File: src/rtl/dm_lsu.sv
// Load/store initiator for the single-port data memory: byte-addressed requests become
// word accesses, sub-word stores go through read-modify-write, errors never touch DM.
module dm_lsu #(
    parameter int DM_WORDS = 1024
) (
    input  logic        clk_dm,
    input  logic        rst_n,
    input  logic        req_valid,
    output logic        req_ready,
    input  logic        req_we,
    input  logic [1:0]  req_size,
    input  logic        req_unsigned,
    input  logic [31:0] req_addr,
    input  logic [31:0] req_wdata,
    output logic        rsp_valid,
    output logic        rsp_err,
    output logic [31:0] rsp_rdata,
    output logic        Mem_Write,
    output logic [31:0] DM_Addr,
    output logic [31:0] M_W_Data,
    input  logic [31:0] M_R_Data
);
    localparam int NUM_LANES = 4;
    localparam logic [32:0] DM_BYTES = 33'(DM_WORDS) * 33'd4;

    typedef enum logic [2:0] {S_IDLE, S_LOAD, S_RMW_RD, S_STORE, S_RESP} state_t;

    // Only the low half of store data is needed after accept: SW data goes straight to wbuf.
    typedef struct packed {
        logic        we;
        logic [1:0]  size;
        logic        uns;
        logic [31:0] addr;
        logic [15:0] wdata;
    } req_t;

    state_t state, state_nx;
    req_t   req_q;
    logic   err_q;
    logic [31:0] wbuf, rdata_q, load_ext;
    logic   accept, req_err;
    logic [7:0]  byte_sel;
    logic [15:0] half_sel;
    logic [NUM_LANES-1:0]      lane_hit;
    logic [NUM_LANES-1:0][7:0] merged;

    assign accept = req_valid && req_ready;

    always_comb begin
        case (req_size)
            2'b00:   req_err = 1'b0;
            2'b01:   req_err = req_addr[0];
            2'b10:   req_err = |req_addr[1:0];
            default: req_err = 1'b1;
        endcase
        if ({1'b0, req_addr} >= DM_BYTES) req_err = 1'b1;
    end

    // Load lane extraction and extension
    assign byte_sel = M_R_Data[8*req_q.addr[1:0] +: 8];
    assign half_sel = req_q.addr[1] ? M_R_Data[31:16] : M_R_Data[15:0];

    always_comb begin
        case (req_q.size)
            2'b00:   load_ext = req_q.uns ? {24'd0, byte_sel} : {{24{byte_sel[7]}}, byte_sel};
            2'b01:   load_ext = req_q.uns ? {16'd0, half_sel} : {{16{half_sel[15]}}, half_sel};
            default: load_ext = M_R_Data;
        endcase
    end

    // RMW merge: replace the addressed byte lane(s) of the read word
    for (genvar b = 0; b < NUM_LANES; b++) begin : g_lane
        assign lane_hit[b] = (req_q.size == 2'b00) ? (req_q.addr[1:0] == 2'(b))
                                                   : (req_q.addr[1] == 1'(b / 2));
        assign merged[b] = !lane_hit[b] ? M_R_Data[8*b +: 8] :
                           ((req_q.size == 2'b00) || (b % 2 == 0)) ? req_q.wdata[7:0]
                                                                   : req_q.wdata[15:8];
    end

    always_ff @(posedge clk_dm) begin
        if (!rst_n) state <= S_IDLE;
        else        state <= state_nx;
    end

    always_comb begin
        state_nx = state;
        case (state)
            S_IDLE: if (accept) begin
                if (req_err)               state_nx = S_RESP;
                else if (!req_we)          state_nx = S_LOAD;
                else if (req_size == 2'b10) state_nx = S_STORE;
                else                       state_nx = S_RMW_RD;
            end
            S_LOAD:   state_nx = S_RESP;
            S_RMW_RD: state_nx = S_STORE;
            S_STORE:  state_nx = S_RESP;
            S_RESP:   state_nx = S_IDLE;
            default:  state_nx = S_IDLE;
        endcase
    end

    always_ff @(posedge clk_dm) begin
        if (!rst_n) begin
            req_q   <= '0;
            err_q   <= 1'b0;
            wbuf    <= '0;
            rdata_q <= '0;
        end else begin
            case (state)
                S_IDLE: if (accept) begin
                    req_q   <= '{we: req_we, size: req_size, uns: req_unsigned,
                                 addr: req_addr, wdata: req_wdata[15:0]};
                    err_q   <= req_err;
                    wbuf    <= req_wdata;
                    rdata_q <= '0;
                end
                S_LOAD:   rdata_q <= load_ext;
                S_RMW_RD: wbuf    <= merged;
                default: ;
            endcase
        end
    end

    always_comb begin
        req_ready = 1'b0;
        rsp_valid = 1'b0;
        rsp_err   = 1'b0;
        rsp_rdata = '0;
        Mem_Write = 1'b0;
        DM_Addr   = '0;
        M_W_Data  = '0;
        case (state)
            S_IDLE:           req_ready = 1'b1;
            S_LOAD, S_RMW_RD: DM_Addr   = {2'b00, req_q.addr[31:2]};
            S_STORE: begin
                Mem_Write = 1'b1;
                DM_Addr   = {2'b00, req_q.addr[31:2]};
                M_W_Data  = wbuf;
            end
            S_RESP: begin
                rsp_valid = 1'b1;
                rsp_err   = err_q;
                rsp_rdata = (req_q.we || err_q) ? 32'd0 : rdata_q;
            end
            default: ;
        endcase
    end
endmodule
File: config.mk
export PLATFORM = ihp-sg13g2
export DESIGN_NAME = dm_lsu
export DESIGN_NICKNAME = d
export VERILOG_FILES = /design/src/rtl/dm_lsu.sv
export SDC_FILE = /design/constraint.sdc
export NUM_CORES = 1
export LEC_CHECK = 0
export BUFFER_PORTS_ARGS = -buffer_cell sg13g2_buf_2
export CELL_PAD_IN_SITES_DETAIL_PLACEMENT = 0
export CELL_PAD_IN_SITES_GLOBAL_PLACEMENT = 1
export CORE_ASPECT_RATIO = 0.8
export CORE_MARGIN = 30
export CORE_UTILIZATION = 37
export DETAILED_ROUTE_END_ITERATION = 10
export PLACE_DENSITY = 0.81
export REMOVE_ABC_BUFFERS = 1
export SLEW_MARGIN = 30
export SYNTH_ARGS = -nofsm -noshare
export SYNTH_HDL_FRONTEND = slang
export SYNTH_SLANG_ARGS = --single-unit
File: constraint.sdc
create_clock -name clk_dm -period 1.3 [get_ports clk_dm]
set_clock_uncertainty 0.2 [all_clocks]
set_input_delay 0.195 -clock clk_dm [delete_from_list [all_inputs] [get_ports clk_dm]]
set_output_delay 0.195 -clock clk_dm [all_outputs]
set_load 0.005 [all_outputs]
File: ihp-sg13g2_excerpts/config.mk
# Some lines of ihp-sg13g2/config.mk
# A value set with ?= is a default, which the design's own settings replace.
export DONT_USE_CELLS += \
sg13g2_lgcp_1 \
sg13g2_sighold \
sg13g2_slgcp_1 \
sg13g2_dfrbp_2
export CORE_MARGIN ?= 17.5
export PLACE_DENSITY ?= 0.65
export MIN_ROUTING_LAYER    ?= Metal2
export MAX_ROUTING_LAYER    ?= Metal5
File: ihp-sg13g2_excerpts/tech.lef
# Some lines of ihp-sg13g2/lef/sg13g2_tech.lef
LAYER Metal2
  TYPE ROUTING ;
  DIRECTION VERTICAL ;
  PITCH 0.48 ;
  WIDTH 0.20 ;
END Metal2
LAYER Metal3
  TYPE ROUTING ;
  DIRECTION HORIZONTAL ;
  PITCH 0.42 ;
  WIDTH 0.20 ;
END Metal3
LAYER Metal4
  TYPE ROUTING ;
  DIRECTION VERTICAL ;
  PITCH 0.48 ;
  WIDTH 0.20 ;
END Metal4
LAYER Metal5
  TYPE ROUTING ;
  DIRECTION HORIZONTAL ;
  PITCH 0.42 ;
  WIDTH 0.20 ;
END Metal5
# Some lines of ihp-sg13g2/lef/sg13g2_stdcell.lef
SITE CoreSite
  CLASS CORE ;
  SIZE 0.48 BY 3.78 ;
END CoreSite
File: ihp-sg13g2_excerpts/setRC.tcl
# Some lines of ihp-sg13g2/setRC.tcl
# Resistance in kohm and capacitance in pF, per um of wire. Final timing uses extracted values instead.
set_layer_rc -layer Metal2 -resistance 2.53519E-03 -capacitance 1.69121E-04
set_layer_rc -layer Metal3 -resistance 1.54329E-03 -capacitance 1.82832E-04
set_layer_rc -layer Metal4 -resistance 6.31424E-04 -capacitance 1.66454E-04
set_layer_rc -layer Metal5 -resistance 6.84051E-04 -capacitance 8.57431E-05
set_wire_rc -signal -resistance 2.07259E-03 -capacitance 1.73072E-04
set_wire_rc -clock -resistance 2.48603E-03 -capacitance 1.44812E-04
File: ihp-sg13g2_excerpts/cells.lib
/* Excerpt of the cell library that the flow read, with its values unchanged. It holds, for a
   selection of cell families, the type with the most total area after synthesis of run 1. It also
   covers part of the worst setup path after layout of run 1. Delay tables are given for some arcs
   of that path. Further tables are examples, with their first few index points only. Everything
   else is left out. */
/* ihp-sg13g2/lib/sg13g2_stdcell_typ_1p20V_25C.lib */
library (sg13g2_stdcell_typ_1p20V_25C) {
  delay_model : table_lookup;
  capacitive_load_unit (1,pf);
  leakage_power_unit : "1pW";
  time_unit : "1ns";
  voltage_unit : "1V";
  nom_temperature : 25;
  nom_voltage : 1.2;
  operating_conditions (sg13g2_stdcell_typ_1p20V_25C) {
    process : 1;
    temperature : 25;
    voltage : 1.2;
  }
  power_lut_template (POWER_7x7ds1) {
    variable_1 : input_transition_time;
    variable_2 : total_output_net_capacitance;
  }
  lu_table_template (TIMING_DELAY_7x7ds1) {
    variable_1 : input_net_transition;
    variable_2 : total_output_net_capacitance;
  }
  power_lut_template (passive_POWER_7x1ds1) {
    variable_1 : input_transition_time;
  }
  cell (sg13g2_a21oi_1) {
    area : 9.072;
    cell_leakage_power : 114.477;
    pin (Y) {
      direction : "output";
      function : "!((A1*A2)+B1)";
    }
    pin (A1) {
      direction : "input";
      capacitance : 0.00301392;
      rise_capacitance : 0.00298592;
      fall_capacitance : 0.00304192;
    }
    pin (A2) {
      direction : "input";
      capacitance : 0.00304949;
      rise_capacitance : 0.00309582;
      fall_capacitance : 0.00300316;
    }
    pin (B1) {
      direction : "input";
      capacitance : 0.00287829;
      rise_capacitance : 0.0029488;
      fall_capacitance : 0.00280779;
    }
  }
  cell (sg13g2_and2_1) {
    area : 9.072;
    cell_leakage_power : 137.61;
    pin (X) {
      direction : "output";
      function : "(A*B)";
      timing () {
        related_pin : "B";
        timing_sense : positive_unate;
        timing_type : combinational;
        cell_rise (TIMING_DELAY_7x7ds1) {
          index_1 ("0.0186, 0.0966, 0.174, 0.3294, 0.6408, 1.263, 2.5074");
          index_2 ("0.001, 0.0234, 0.039, 0.0648, 0.108, 0.18, 0.3");
          values ( \
            "0.0708644, 0.139707, 0.183297, 0.254913, 0.374553, 0.573992, 0.906072", \
            "0.101782, 0.171414, 0.21506, 0.286705, 0.406499, 0.60576, 0.938076", \
            "0.12286, 0.19369, 0.237393, 0.309169, 0.428788, 0.628273, 0.960245", \
            "0.153264, 0.226618, 0.270243, 0.341977, 0.461873, 0.661303, 0.993491", \
            "0.194895, 0.275986, 0.319144, 0.390797, 0.510158, 0.709518, 1.04161", \
            "0.249501, 0.343695, 0.388548, 0.460117, 0.57928, 0.778562, 1.11102", \
            "0.321032, 0.436225, 0.485923, 0.559083, 0.679413, 0.879465, 1.2122" \
          );
        }
      }
      internal_power () {
        related_pin : "B";
        rise_power (POWER_7x7ds1) {
          index_1 ("0.0186, 0.0966, 0.174");
          index_2 ("0.001, 0.0234, 0.039");
          values ( \
            "0.00794628, 0.00835555, 0.00835794", \
            "0.00769558, 0.00806195, 0.00815991", \
            "0.00764991, 0.00795531, 0.00799066" \
          );
        }
      }
    }
    pin (A) {
      direction : "input";
      capacitance : 0.00254256;
      rise_capacitance : 0.00254437;
      fall_capacitance : 0.00254074;
    }
    pin (B) {
      direction : "input";
      capacitance : 0.00253612;
      rise_capacitance : 0.0025895;
      fall_capacitance : 0.00248274;
    }
  }
  cell (sg13g2_buf_2) {
    area : 9.072;
    pin (X) {
      direction : "output";
      function : "A";
      timing () {
        related_pin : "A";
        timing_sense : positive_unate;
        timing_type : combinational;
        cell_rise (TIMING_DELAY_7x7ds1) {
          index_1 ("0.0186, 0.0966, 0.174, 0.3294, 0.6408, 1.263, 2.5074");
          index_2 ("0.001, 0.0468, 0.078, 0.1296, 0.216, 0.36, 0.6");
          values ( \
            "0.0560683, 0.126202, 0.169967, 0.241918, 0.362315, 0.562233, 0.895548", \
            "0.0935084, 0.164723, 0.20844, 0.280341, 0.400506, 0.601202, 0.934418", \
            "0.117733, 0.190429, 0.234213, 0.306203, 0.42641, 0.626761, 0.960431", \
            "0.152792, 0.229717, 0.272788, 0.344359, 0.46425, 0.664215, 0.997503", \
            "0.200937, 0.287749, 0.330368, 0.401223, 0.520785, 0.719891, 1.05289", \
            "0.26609, 0.368462, 0.411913, 0.48229, 0.601108, 0.800279, 1.13212", \
            "0.354724, 0.48041, 0.528316, 0.600564, 0.719995, 0.917843, 1.24889" \
          );
        }
      }
    }
    pin (A) {
      direction : "input";
      capacitance : 0.00261926;
      rise_capacitance : 0.002663;
      fall_capacitance : 0.00257552;
    }
  }
  cell (sg13g2_dfrbpq_1) {
    area : 48.9888;
    cell_leakage_power : 510.516;
    pin (Q) {
      direction : "output";
      function : "IQ";
    }
    pin (CLK) {
      direction : "input";
      capacitance : 0.00276968;
      rise_capacitance : 0.00296935;
      fall_capacitance : 0.00253673;
      internal_power () {
        rise_power (passive_POWER_7x1ds1) {
          index_1 ("0.0186, 0.0966, 0.174");
          values ( \
            "0.0110468, 0.0106605, 0.0106869" \
          );
        }
      }
    }
    pin (D) {
      direction : "input";
      capacitance : 0.00141962;
      rise_capacitance : 0.00140953;
      fall_capacitance : 0.00142972;
    }
    pin (RESET_B) {
      direction : "input";
      capacitance : 0.00508666;
      rise_capacitance : 0.00509659;
      fall_capacitance : 0.00507838;
    }
    ff (IQ,IQN) {
      clear : "RESET_B'";
      clocked_on : "CLK";
      next_state : "D";
    }
  }
  cell (sg13g2_dfrbpq_2) {
    area : 50.8032;
    pin (Q) {
      direction : "output";
      function : "IQ";
      timing () {
        related_pin : "CLK";
        timing_sense : non_unate;
        timing_type : rising_edge;
        cell_fall (TIMING_DELAY_7x7ds1) {
          index_1 ("0.0186, 0.0966, 0.174, 0.3294, 0.6408, 1.263, 2.5074");
          index_2 ("0.001, 0.0468, 0.078, 0.1296, 0.216, 0.36, 0.6");
          values ( \
            "0.166796, 0.229169, 0.264228, 0.321604, 0.417295, 0.576601, 0.841756", \
            "0.204373, 0.266674, 0.301771, 0.359087, 0.454836, 0.614001, 0.879566", \
            "0.229688, 0.291984, 0.327085, 0.384473, 0.480137, 0.639458, 0.904642", \
            "0.266348, 0.328652, 0.363775, 0.42114, 0.516847, 0.676008, 0.941281", \
            "0.317347, 0.379652, 0.414753, 0.472102, 0.567793, 0.727, 0.992259", \
            "0.386113, 0.448498, 0.483598, 0.540978, 0.636648, 0.795895, 1.06114", \
            "0.47277, 0.535037, 0.570129, 0.627507, 0.723248, 0.882508, 1.14765" \
          );
        }
      }
    }
    pin (CLK) {
      direction : "input";
      capacitance : 0.00277906;
      rise_capacitance : 0.00297907;
      fall_capacitance : 0.00254571;
    }
    pin (D) {
      direction : "input";
      capacitance : 0.00142328;
      rise_capacitance : 0.00141333;
      fall_capacitance : 0.00143324;
    }
    pin (RESET_B) {
      direction : "input";
      capacitance : 0.00513072;
      rise_capacitance : 0.00514108;
      fall_capacitance : 0.00512209;
    }
    ff (IQ,IQN) {
      clear : "RESET_B'";
      clocked_on : "CLK";
      next_state : "D";
    }
  }
}
* Use of the excerpt's cells after synthesis of run 1
** Cells by type
- dfrbpq_1 :: number 120, total area 5878.7 µm²
- and2_1 :: number 102, total area 925.3 µm²
- a21oi_1 :: number 93, total area 843.7 µm²
- buf_2 :: number 30, total area 272.2 µm²
- types not in the excerpt (30) :: number 561, total area 5743.5 µm²
- all cells :: number 906, total area 13663.3 µm²

* Worst setup path after layout of run 1, arc by arc
Loads are pin plus wire capacitance. Wire resistance can move a delay away from a plain table lookup.
** Start of the path
- Path kind :: register to output
- Launch clock arrival :: 0.3684 ns
** Arc by arc
- dfrbpq_2 :: arc CLK -> Q, transitions rise -> fall, wire delay to the input 0.0000 ns, slew at the input 0.0236 ns, load capacitance 0.0200 pF, cell delay 0.1948 ns
- nor2_2 :: arc B -> Y, transitions fall -> rise, wire delay to the input 0.0003 ns, slew at the input 0.0433 ns, load capacitance 0.0071 pF, cell delay 0.0572 ns
- and2_2 :: arc B -> X, transitions rise -> rise, wire delay to the input 0.0000 ns, slew at the input 0.0497 ns, load capacitance 0.0120 pF, cell delay 0.1185 ns
- and2_1 :: arc A -> X, transitions rise -> rise, wire delay to the input 0.0001 ns, slew at the input 0.0431 ns, load capacitance 0.0097 pF, cell delay 0.1031 ns
- buf_8 :: arc A -> X, transitions rise -> rise, wire delay to the input 0.0001 ns, slew at the input 0.0512 ns, load capacitance 0.0942 pF, cell delay 0.1056 ns
- buf_8 :: arc A -> X, transitions rise -> rise, wire delay to the input 0.0030 ns, slew at the input 0.0597 ns, load capacitance 0.0210 pF, cell delay 0.0836 ns
- and2_1 :: arc B -> X, transitions rise -> rise, wire delay to the input 0.0001 ns, slew at the input 0.0254 ns, load capacitance 0.0069 pF, cell delay 0.0916 ns
- buf_2 :: arc A -> X, transitions rise -> rise, wire delay to the input 0.0001 ns, slew at the input 0.0424 ns, load capacitance 0.0130 pF, cell delay 0.0859 ns
** At the end point
- Arrival :: 1.2127 ns
- Data required time :: 0.9050 ns
- Slack :: -0.3077 ns

==> impl_results.md, run 1 <==
- Status: complete, but fails checks
- Failing checks: max-fanout violations, negative setup slack
- ANT nets after route: 0
- N_diodes: 0
- Core Region: 36500 um2
- Max-cap violations: 0
- Hold Slack: 0.0456 ns
- Gr usage total: 0.0873
- Avg Inst Size Synth: 15.1 um2
- Synthesized area: 13700 um2
- Min-Delay Endpoint: req_q[4]$_SDFFE_PN0P_
- Worst-case vdd ir drop: 9790 uV
- Final Cycle Share: 1.24
- WP data arrival: 1.21 ns
- Clock transition at path regs: 0.02 ns
- Minimum clock period: 1.61 ns
- Routed WL: 43.8 mm
- R2R cell count: 9
- Hold Crit Depth: 5
- Clock Latency Late Sink: 0.37 ns
- RSZ-0062 raised after global routing: true
- GPL Wtd Cong: 0.555
- Post-DP HPWL: 33.8 mm
- H-tree levels: 5
- YS warnings: 1
- Max-fanout violation count: 1
- Routed len/inst: 29.4 um
- Post-synthesis sequential area ratio: 0.430
- Largest net degree at the start of global routing: 17
- DRC viols: 0
- TAP cells: 0
- CTS tree: built
- Most frequent cells in the layout: buf_2 (238), tiehi (120), dfrbpq_1 (113)
- Rel. slew slack: 0.894
- Area Overhead vs Synth: 60.9%
- Worst r2r src: state[1]$_SDFFE_PN0P_
- Yosys reg bits: 120
- IO buf count: 200
- TritonCTS Sinks: 120
- Initial Util: 0.374
- Synth cell types: 34
- IO Pins: 203
- Place WS: -0.0616 ns
- Critical path class: reg -> out
- Final WS setup: -0.308 ns
- Final Setup Violations: 180
- Max Clk Rate: 0.622 GHz
- Num CTS Buffers: 49
- Initial antenna violation count: 0
- Synth Instances: 906
- Measured slew at the worst slew-check pin: 0.265 ns
- Fin util: 0.602
- Avg Vias per Cell: 5.56
- First-pass GRT wire length: 63.4 mm
- Vias: 8295
- CTS root buf: buf_8
- P_leak: 1120 nW
- Die height: 232 um
- Remaining global-route overflow: 0
- Predominant post-synthesis flop cell: dfrbpq_1
- DP Area: 17000 um2
- CP Capture Type: primary output
- R2R setup slack: -0.07 ns
- Die width: 275 um
- Min-delay src: req_valid
- CP Launch Type: flop
- Worst-path maximum fanout: 5
- Pins Over Slew Limit: 0
- Share of layout cells above drive strength 1: 0.339
- Final nets: 1588
- Final hold violation count: 0
- Site Rows: 45
- Worst path required time: 0.90 ns
- Final non-filler cell area: 22000 um2
- FF-to-FF End: req_q[40]$_SDFFE_PN0P_
- DRT Pass-1 Iters: 4
- Initial DRC count: 535
- HP Class: in -> reg
- Commonest non-fill, non-tap cell in the layout: buf_2
- Vias in the first global route: 8557
- Pwr/cell area: 543 nW/um2
- Die area: 63700 um2
- Max Buffers Root-to-Sink: 3
==> critical path: stages, from the launching register on <==
cell and delay, ns:
dfrbpq_2 0.19, nor2_2 0.06, and2_2 0.12, and2_1 0.10, buf_8 0.11, buf_8 0.08
and2_1 0.09, buf_2 0.09
==> layout make-up <==
class | instances | area [um2]
fill | 1897 | 14500
sequential | 120 | 5890
multi-input combinational | 624 | 6720
timing repair buffer | 501 | 6580
clock buffer | 49 | 1500
inverter | 67 | 365
clock inverter | 8 | 43.5
tie | 122 | 885
==> repair_timing <==
item                                    4_1_cts  5_1_grt
setup buffers                                12       28
pin swaps                                    14       72
hold buffers                                100        0
endpoints found under the setup margin      142      213
hold endpoints to repair                    118        0
resized for setup                            52      189
==> per-stage QoR <==
stage                     setup TNS [ns]  instances  total power, mW
after CTS                         -27.97       1468             11.7
after global routing              -41.28       1491             12.3
after detailed placement           -1.27       1300             6.32
after global placement            -0.324       1300             6.31
final                             -27.12       1491             11.9
after floorplan                   -83.41        933             5.76
==> how the worst max path moves through the flow <==
| stage | from | to | slack, ns | depth (start not counted) |
|---|---|---|---|---|
| after floorplan | state[0]$_SDFFE_PN0P_ | rdata_q[10]$_SDFFE_PN0P_ | -0.89 | 3 |
| after global routing | state[1]$_SDFFE_PN0P_ | rsp_rdata[8] | -0.39 | 7 |
| after global placement | req_q[50]$_SDFFE_PN0P_ | wbuf[29]$_SDFFE_PN0P_ | -0.04 | 6 |
| after detailed placement | state[1]$_SDFFE_PN0P_ | wbuf[15]$_SDFFE_PN0P_ | -0.06 | 7 |
| final | state[1]$_SDFFE_PN0P_ | rsp_rdata[9] | -0.31 | 7 |
| after CTS | state[1]$_SDFFE_PN0P_ | rsp_rdata[1] | -0.33 | 7 |
==> logic make-up after synthesis <==
logic type | after synthesis | share of synthesized area
compound gates | 259 | 0.198
flops | 120 | 0.430
mux | 27 | 0.0376
other cells | 2 | 0.00106
simple gates | 338 | 0.220
buf+inv | 160 | 0.113
==> flip-flops by register name (all words and copies together) (netlist names) <==
name / flops
state: 3
rdata_q: 32
req_q: 52
wbuf: 32
err_q: 1
==> Yosys cell counts (18+ instances only) <==
library cell,n,area (um2)
dfrbpq_1,120,5880
nand2_1,116,842
and2_1,102,925
a21oi_1,93,844
o21ai_1,78,708
inv_1,67,365
a221oi_1,47,682
buf_2,30,272
buf_1,29,210
a22oi_1,24,260
mux2_1,24,435
and3_1,18,229
nand3_1,18,163
nor2_1,18,131
==> power by group <==
group / internal [mW] / switching (mW)
Combinational: 0.814 / 0.711
Clock: 3.66 / 1.50
Sequential: 5.19 / 0.0679
==> routing by layer <==
| metal | GRT usage | share of wire | wire length [um] | up-vias |
|---|---|---|---|---|
| Metal1 | - | - | - | 4246 |
| Metal2 | 0.211 | 0.52 | 22900 | 3837 |
| Metal3 | 0.143 | 0.45 | 19500 | 206 |
| Metal4 | 0.00161 | 0.030 | 1290 | 6 |
| Metal5 | 0 | 0.0015 | 66 | - |
No activity file was read; power rests on OpenSTA's default activity.
==> run 2, diff against run 1 <==
--- a/config.mk
+++ b/config.mk
@@ -9,10 +9,11 @@
 export CELL_PAD_IN_SITES_DETAIL_PLACEMENT = 0
 export CELL_PAD_IN_SITES_GLOBAL_PLACEMENT = 1
 export CORE_ASPECT_RATIO = 0.8
-export CORE_MARGIN = 30
+export CORE_MARGIN = 20
 export CORE_UTILIZATION = 37
 export DETAILED_ROUTE_END_ITERATION = 10
 export PLACE_DENSITY = 0.81
+export RECOVER_POWER = 100
 export REMOVE_ABC_BUFFERS = 1
 export SLEW_MARGIN = 30
 export SYNTH_ARGS = -nofsm -noshare
==> impl_results.md, run 2 (synthesis results as in run 1) <==
- Gr usage total: 0.103
- Crit path max-delay family: simple AND/OR/NAND/NOR gates
- H-tree levels: 5
- Minimum clock period: 1.63 ns
- Die area: 54000 um2
- CP max stage delay: 0.19 ns
- CP Launch Type: flop
- HP Class: in -> reg
- Worst-case vdd ir drop: 9080 uV
- Initial antenna violation count: 0
- Die width: 255 um
- Initial Util: 0.383
- Critical path class: reg -> out
- First-pass GRT wire length: 63.7 mm
- TAP cells: 0
- Die height: 212 um
- Num CTS Buffers: 49
- IO Pins: 203
- Metal3 Wirelength: 19.8 mm
- Avg Vias per Cell: 5.64
- Largest net degree at the start of global routing: 17
- Vias in the first global route: 8926
- DP Area: 16900 um2
- CTS tree: built
- Multi-input logic area: 6890 um2
- Final hold violation count: 0
- Area Overhead vs Synth: 68.0%
- Share of layout cells above drive strength 1: 0.377
- Site Rows: 44
- R2R setup slack: -0.17 ns
- Register area: 5890 um2
- Pins Over Slew Limit: 0
- CP cell instances: nor2_2 > and2_1 > and2_2 > buf_16 > buf_8 > and2_1 > buf_2
- Max Buffers Root-to-Sink: 3
- ANT nets after route: 0
- GPL Wtd Cong: 0.557
- Max-fanout violation count: 1
- Final non-filler cell area: 23000 um2
- Metal4 wire len: 1.67 mm
- Clock Latency Late Sink: 0.37 ns
- Remaining global-route overflow: 0
- N_diodes: 0
- Max-cap violations: 0
- Place WS: -0.172 ns
- Final WS setup: -0.328 ns
- RSZ-0062 raised after global routing: true
- Crit-path slowest cell: dfrbpq_2
- Worst-path maximum fanout: 8
- CTS root buf: buf_8
- P_leak: 1050 nW
- Placed Cells: 1293
- Final Cycle Share: 1.25
- TritonCTS Sinks: 120
- Core Region: 35700 um2
- WP data arrival: 1.23 ns
- Clock transition at path regs: 0.02 ns
- Metal2 Wirelength: 22.1 mm
- Initial DRC count: 533
- Worst Path Buf+Inv: 3
- Status: complete, but fails checks
- Highest metal used: Metal4
- CP Capture Type: primary output
- DRC viols: 0
- Final nets: 1578
- Pwr/cell area: 528 nW/um2
- Routed len/inst: 29.4 um
- DRT Pass-1 Iters: 4
- Routed WL: 43.5 mm
- Vias: 8354
- Worst path required time: 0.90 ns
- Largest registers: req_q x52, rdata_q x32, wbuf x32
- Measured slew at the worst slew-check pin: 0.259 ns
- Commonest non-fill, non-tap cell in the layout: buf_2
- Fin cells: 1481
- Rel. slew slack: 0.897
- # fillers: 1697
- Max Clk Rate: 0.614 GHz
- Final Setup Violations: 217
- IO buf count: 200
- Most frequent CP cell: and2_1
- Failing checks: max-fanout violations, negative setup slack
- Biggest register: req_q
- Largest register FFs: 52
- Final Power: 12.1 mW
- Most frequent cells in the layout: buf_2 (223), tiehi (120), dfrbpq_1 (116)
- Post-DP HPWL: 31.4 mm
run 2: cell type report:
class	count	area share
Multi-Input combinational cell	624	0.300
Sequential cell	120	0.256
Clock inverter	8	0.00190
Inverter	67	0.0159
Timing Repair Buffer	491	0.322
Tie cell	122	0.0386
Clock buffer	49	0.0655
run 2: power breakdown:
group	total, mW	internal [mW]	switching (mW)
Clock	5.18	3.66	1.52
Sequential	5.27	5.19	0.0779
Combinational	1.67	0.926	0.743
run 2: metrics by stage:
stage           util  hold WS, ns  TNS [ns]
2_1_floorplan      -       0.0650    -83.41
3_3_place_gp   0.474       0.0784     -4.44
3_5_place_dp   0.475       0.0861     -6.61
4_1_cts        0.617      0.00843    -40.89
5_1_grt        0.643       0.0591    -49.55
6_report       0.643       0.0512    -38.10
run 2: worst min-delay path: stages:
cell     delay, ns
buf_2         0.10
buf_1         0.14
nand4_1       0.08
o21ai_1       0.06
run 2: layer usage:
metal | vias up | GRT usage
Metal5 | - | 0
Metal1 | 4242 | -
Metal4 | 0 | 0.00226
Metal2 | 3879 | 0.244
Metal3 | 233 | 0.172
run 2: final timing paths:
check	depth (start not counted)	endpoint	from
worst max-delay path	7	rsp_rdata[26]	state[0]$_SDFFE_PN0P_
worst min-delay path	4	state[0]$_SDFFE_PN0P_	req_valid
worst max register to register	10	req_q[43]$_SDFFE_PN0P_	state[2]$_SDFFE_PN0P_
worst min register to register	2	req_q[18]$_SDFFE_PN0P_	req_q[18]$_SDFFE_PN0P_
run 2: repair_timing:
| item | in CTS | in global routing |
|---|---|---|
| hold buffers | 100 | 0 |
| pin swaps | 119 | 87 |
| endpoints found under the hold margin | 116 | 0 |
| setup buffers | 35 | 11 |
| resized for setup | 200 | 146 |
| endpoints found under the setup margin | 163 | 218 |
==> run 3, diff against run 2 <==
--- a/config.mk
+++ b/config.mk
@@ -9,10 +9,10 @@
 export CELL_PAD_IN_SITES_DETAIL_PLACEMENT = 0
 export CELL_PAD_IN_SITES_GLOBAL_PLACEMENT = 1
 export CORE_ASPECT_RATIO = 0.8
-export CORE_MARGIN = 20
+export CORE_MARGIN = 35
 export CORE_UTILIZATION = 37
 export DETAILED_ROUTE_END_ITERATION = 10
-export PLACE_DENSITY = 0.81
+export PLACE_DENSITY_LB_ADDON = 0.1
 export RECOVER_POWER = 100
 export REMOVE_ABC_BUFFERS = 1
 export SLEW_MARGIN = 30
==> impl_results.md, run 3 (synthesis results as in run 1) <==
- Die area: 68900 um2
- Site Rows: 44
- Worst-path maximum fanout: 7
- Minimum clock period: 1.66 ns
- Vias: 7885
- Routed WL: 43.6 mm
- Routed len/inst: 29.3 um
- Failing checks: max-fanout violations, negative setup slack
- Final hold violation count: 0
- Highest metal used: Metal4
- Metal4 wire len: 641 um
- Final nets: 1582
- # fillers: 1967
- ANT nets after route: 0
- Biggest register: req_q
- Critical path class: reg -> out
- N_diodes: 0
- Initial Util: 0.383
- Remaining global-route overflow: 0
- Final WS setup: -0.364 ns
- Status: complete, but fails checks
- Die height: 242 um
- Most frequent CP cell: buf_8
- Metal3 Wirelength: 20.6 mm
- Final Cycle Share: 1.28
- Final Setup Violations: 193
- IO buf count: 200
- Worst-case vdd ir drop: 16400 uV
- Initial DRC count: 328
- Share of layout cells above drive strength 1: 0.266
- Measured slew at the worst slew-check pin: 0.215 ns
- Core Region: 35700 um2
- Worst path required time: 0.90 ns
- P_leak: 1080 nW
- WP data arrival: 1.27 ns
- Largest net degree at the start of global routing: 17
- CTS tree: built
- Metal2 Wirelength: 22.3 mm
- Initial antenna violation count: 0
- TAP cells: 0
- Num CTS Buffers: 49
- H-tree levels: 5
- First-pass GRT wire length: 62.7 mm
- Avg Vias per Cell: 5.31
- Largest register FFs: 52
- Setup tns final: -30.00 ns
- Hold Slack: 0.0303 ns
- IO Pins: 203
- GPL Wtd Cong: 0.538
- Vias in the first global route: 8398
- Gr usage total: 0.0809
- Clock Latency Late Sink: 0.38 ns
- Pwr/cell area: 559 nW/um2
- Clock transition at path regs: 0.03 ns
- Most frequent cells in the layout: buf_2 (240), tiehi (120), dfrbpq_1 (113)
- Place WS: -0.0554 ns
- TritonCTS Sinks: 120
- Final Power: 11.8 mW
- CP cell instances: buf_1 > nor2b_2 > and2_2 > buf_8 > buf_8 > and2_1 > buf_2
- Area Overhead vs Synth: 54.3%
- Post-DP HPWL: 35.0 mm
- DRT Pass-1 Iters: 4
- Commonest non-fill, non-tap cell in the layout: buf_2
- RSZ-0062 raised after global routing: true
- Max-cap violations: 0
- Max Clk Rate: 0.601 GHz
- CP max stage delay: 0.19 ns
- Rel. slew slack: 0.914
- Fin util: 0.591
- Pins Over Slew Limit: 0
- Die width: 285 um
- Largest registers: req_q x52, rdata_q x32, wbuf x32
- CTS root buf: buf_8
- CP Launch Type: flop
- Max-fanout violation count: 1
- CP Capture Type: primary output
- HP Class: in -> reg
- Crit-path slowest cell: dfrbpq_2
- DRC viols: 0
- Max Buffers Root-to-Sink: 3
[run 3: changes by cell type in the layout (fill, tap and decap cells not counted), sizes merged]
| cell | previous run | this run |
|---|---|---|
| buf | 440 | 443 |
| dlygate4sd2 | 0 | 1 |
[run 3: final timing paths]
kind,startpoint,end,slack (ns),cells after the start
setup / recovery,state[0]$_SDFFE_PN0P_,M_W_Data[25],-0.36,7
hold / removal,req_valid,wbuf[14]$_SDFFE_PN0P_,0.03,4
setup reg to reg,state[0]$_SDFFE_PN0P_,wbuf[12]$_SDFFE_PN0P_,-0.20,8
hold reg to reg,req_q[43]$_SDFFE_PN0P_,req_q[43]$_SDFFE_PN0P_,0.09,2
[run 3: repair_timing]
item	CTS	global route
endpoints found under the setup margin	151	213
hold buffers	101	0
setup buffers	13	13
gates resized for setup	58	52
endpoints found under the hold margin	119	0
pin swaps	17	19
[run 3: cell type report]
class	instances	area, um2	share of cell area
Multi-Input combinational cell	624	6300	0.299
Timing Repair Buffer	495	6110	0.289
Sequential cell	120	5890	0.279
Clock buffer	49	1500	0.0713
Tie cell	122	885	0.0420
Inverter	67	365	0.0173
Clock inverter	8	43.5	0.00206
[run 3: report_power, final]
part | internal, mW | switching, mW
registers | 5.19 | 0.0668
logic | 0.709 | 0.637
clock network | 3.66 | 1.52
total | 9.56 | 2.23
[run 3: worst max-delay path, delay by kind of cell, from the launching register on]
kind,cells,cell delay (ns)
and+or+nand+nor,3,0.35
DFF,1,0.19
buffers and inverters,4,0.34
[run 3: stage by stage]
step                      area [um2]  instances
after floorplan                13400        933
after global placement         17100       1306
after detailed placement       17100       1306
after CTS                      20700       1476
after global routing           21100       1485
final                          21100       1485
[run 3: metal layers]
| layer | vias to the layer above | GRT usage |
|---|---|---|
| Metal3 | 105 | 0.142 |
| Metal2 | 3551 | 0.186 |
| Metal5 | - | 0 |
| Metal1 | 4229 | - |
| Metal4 | 0 | 0 |
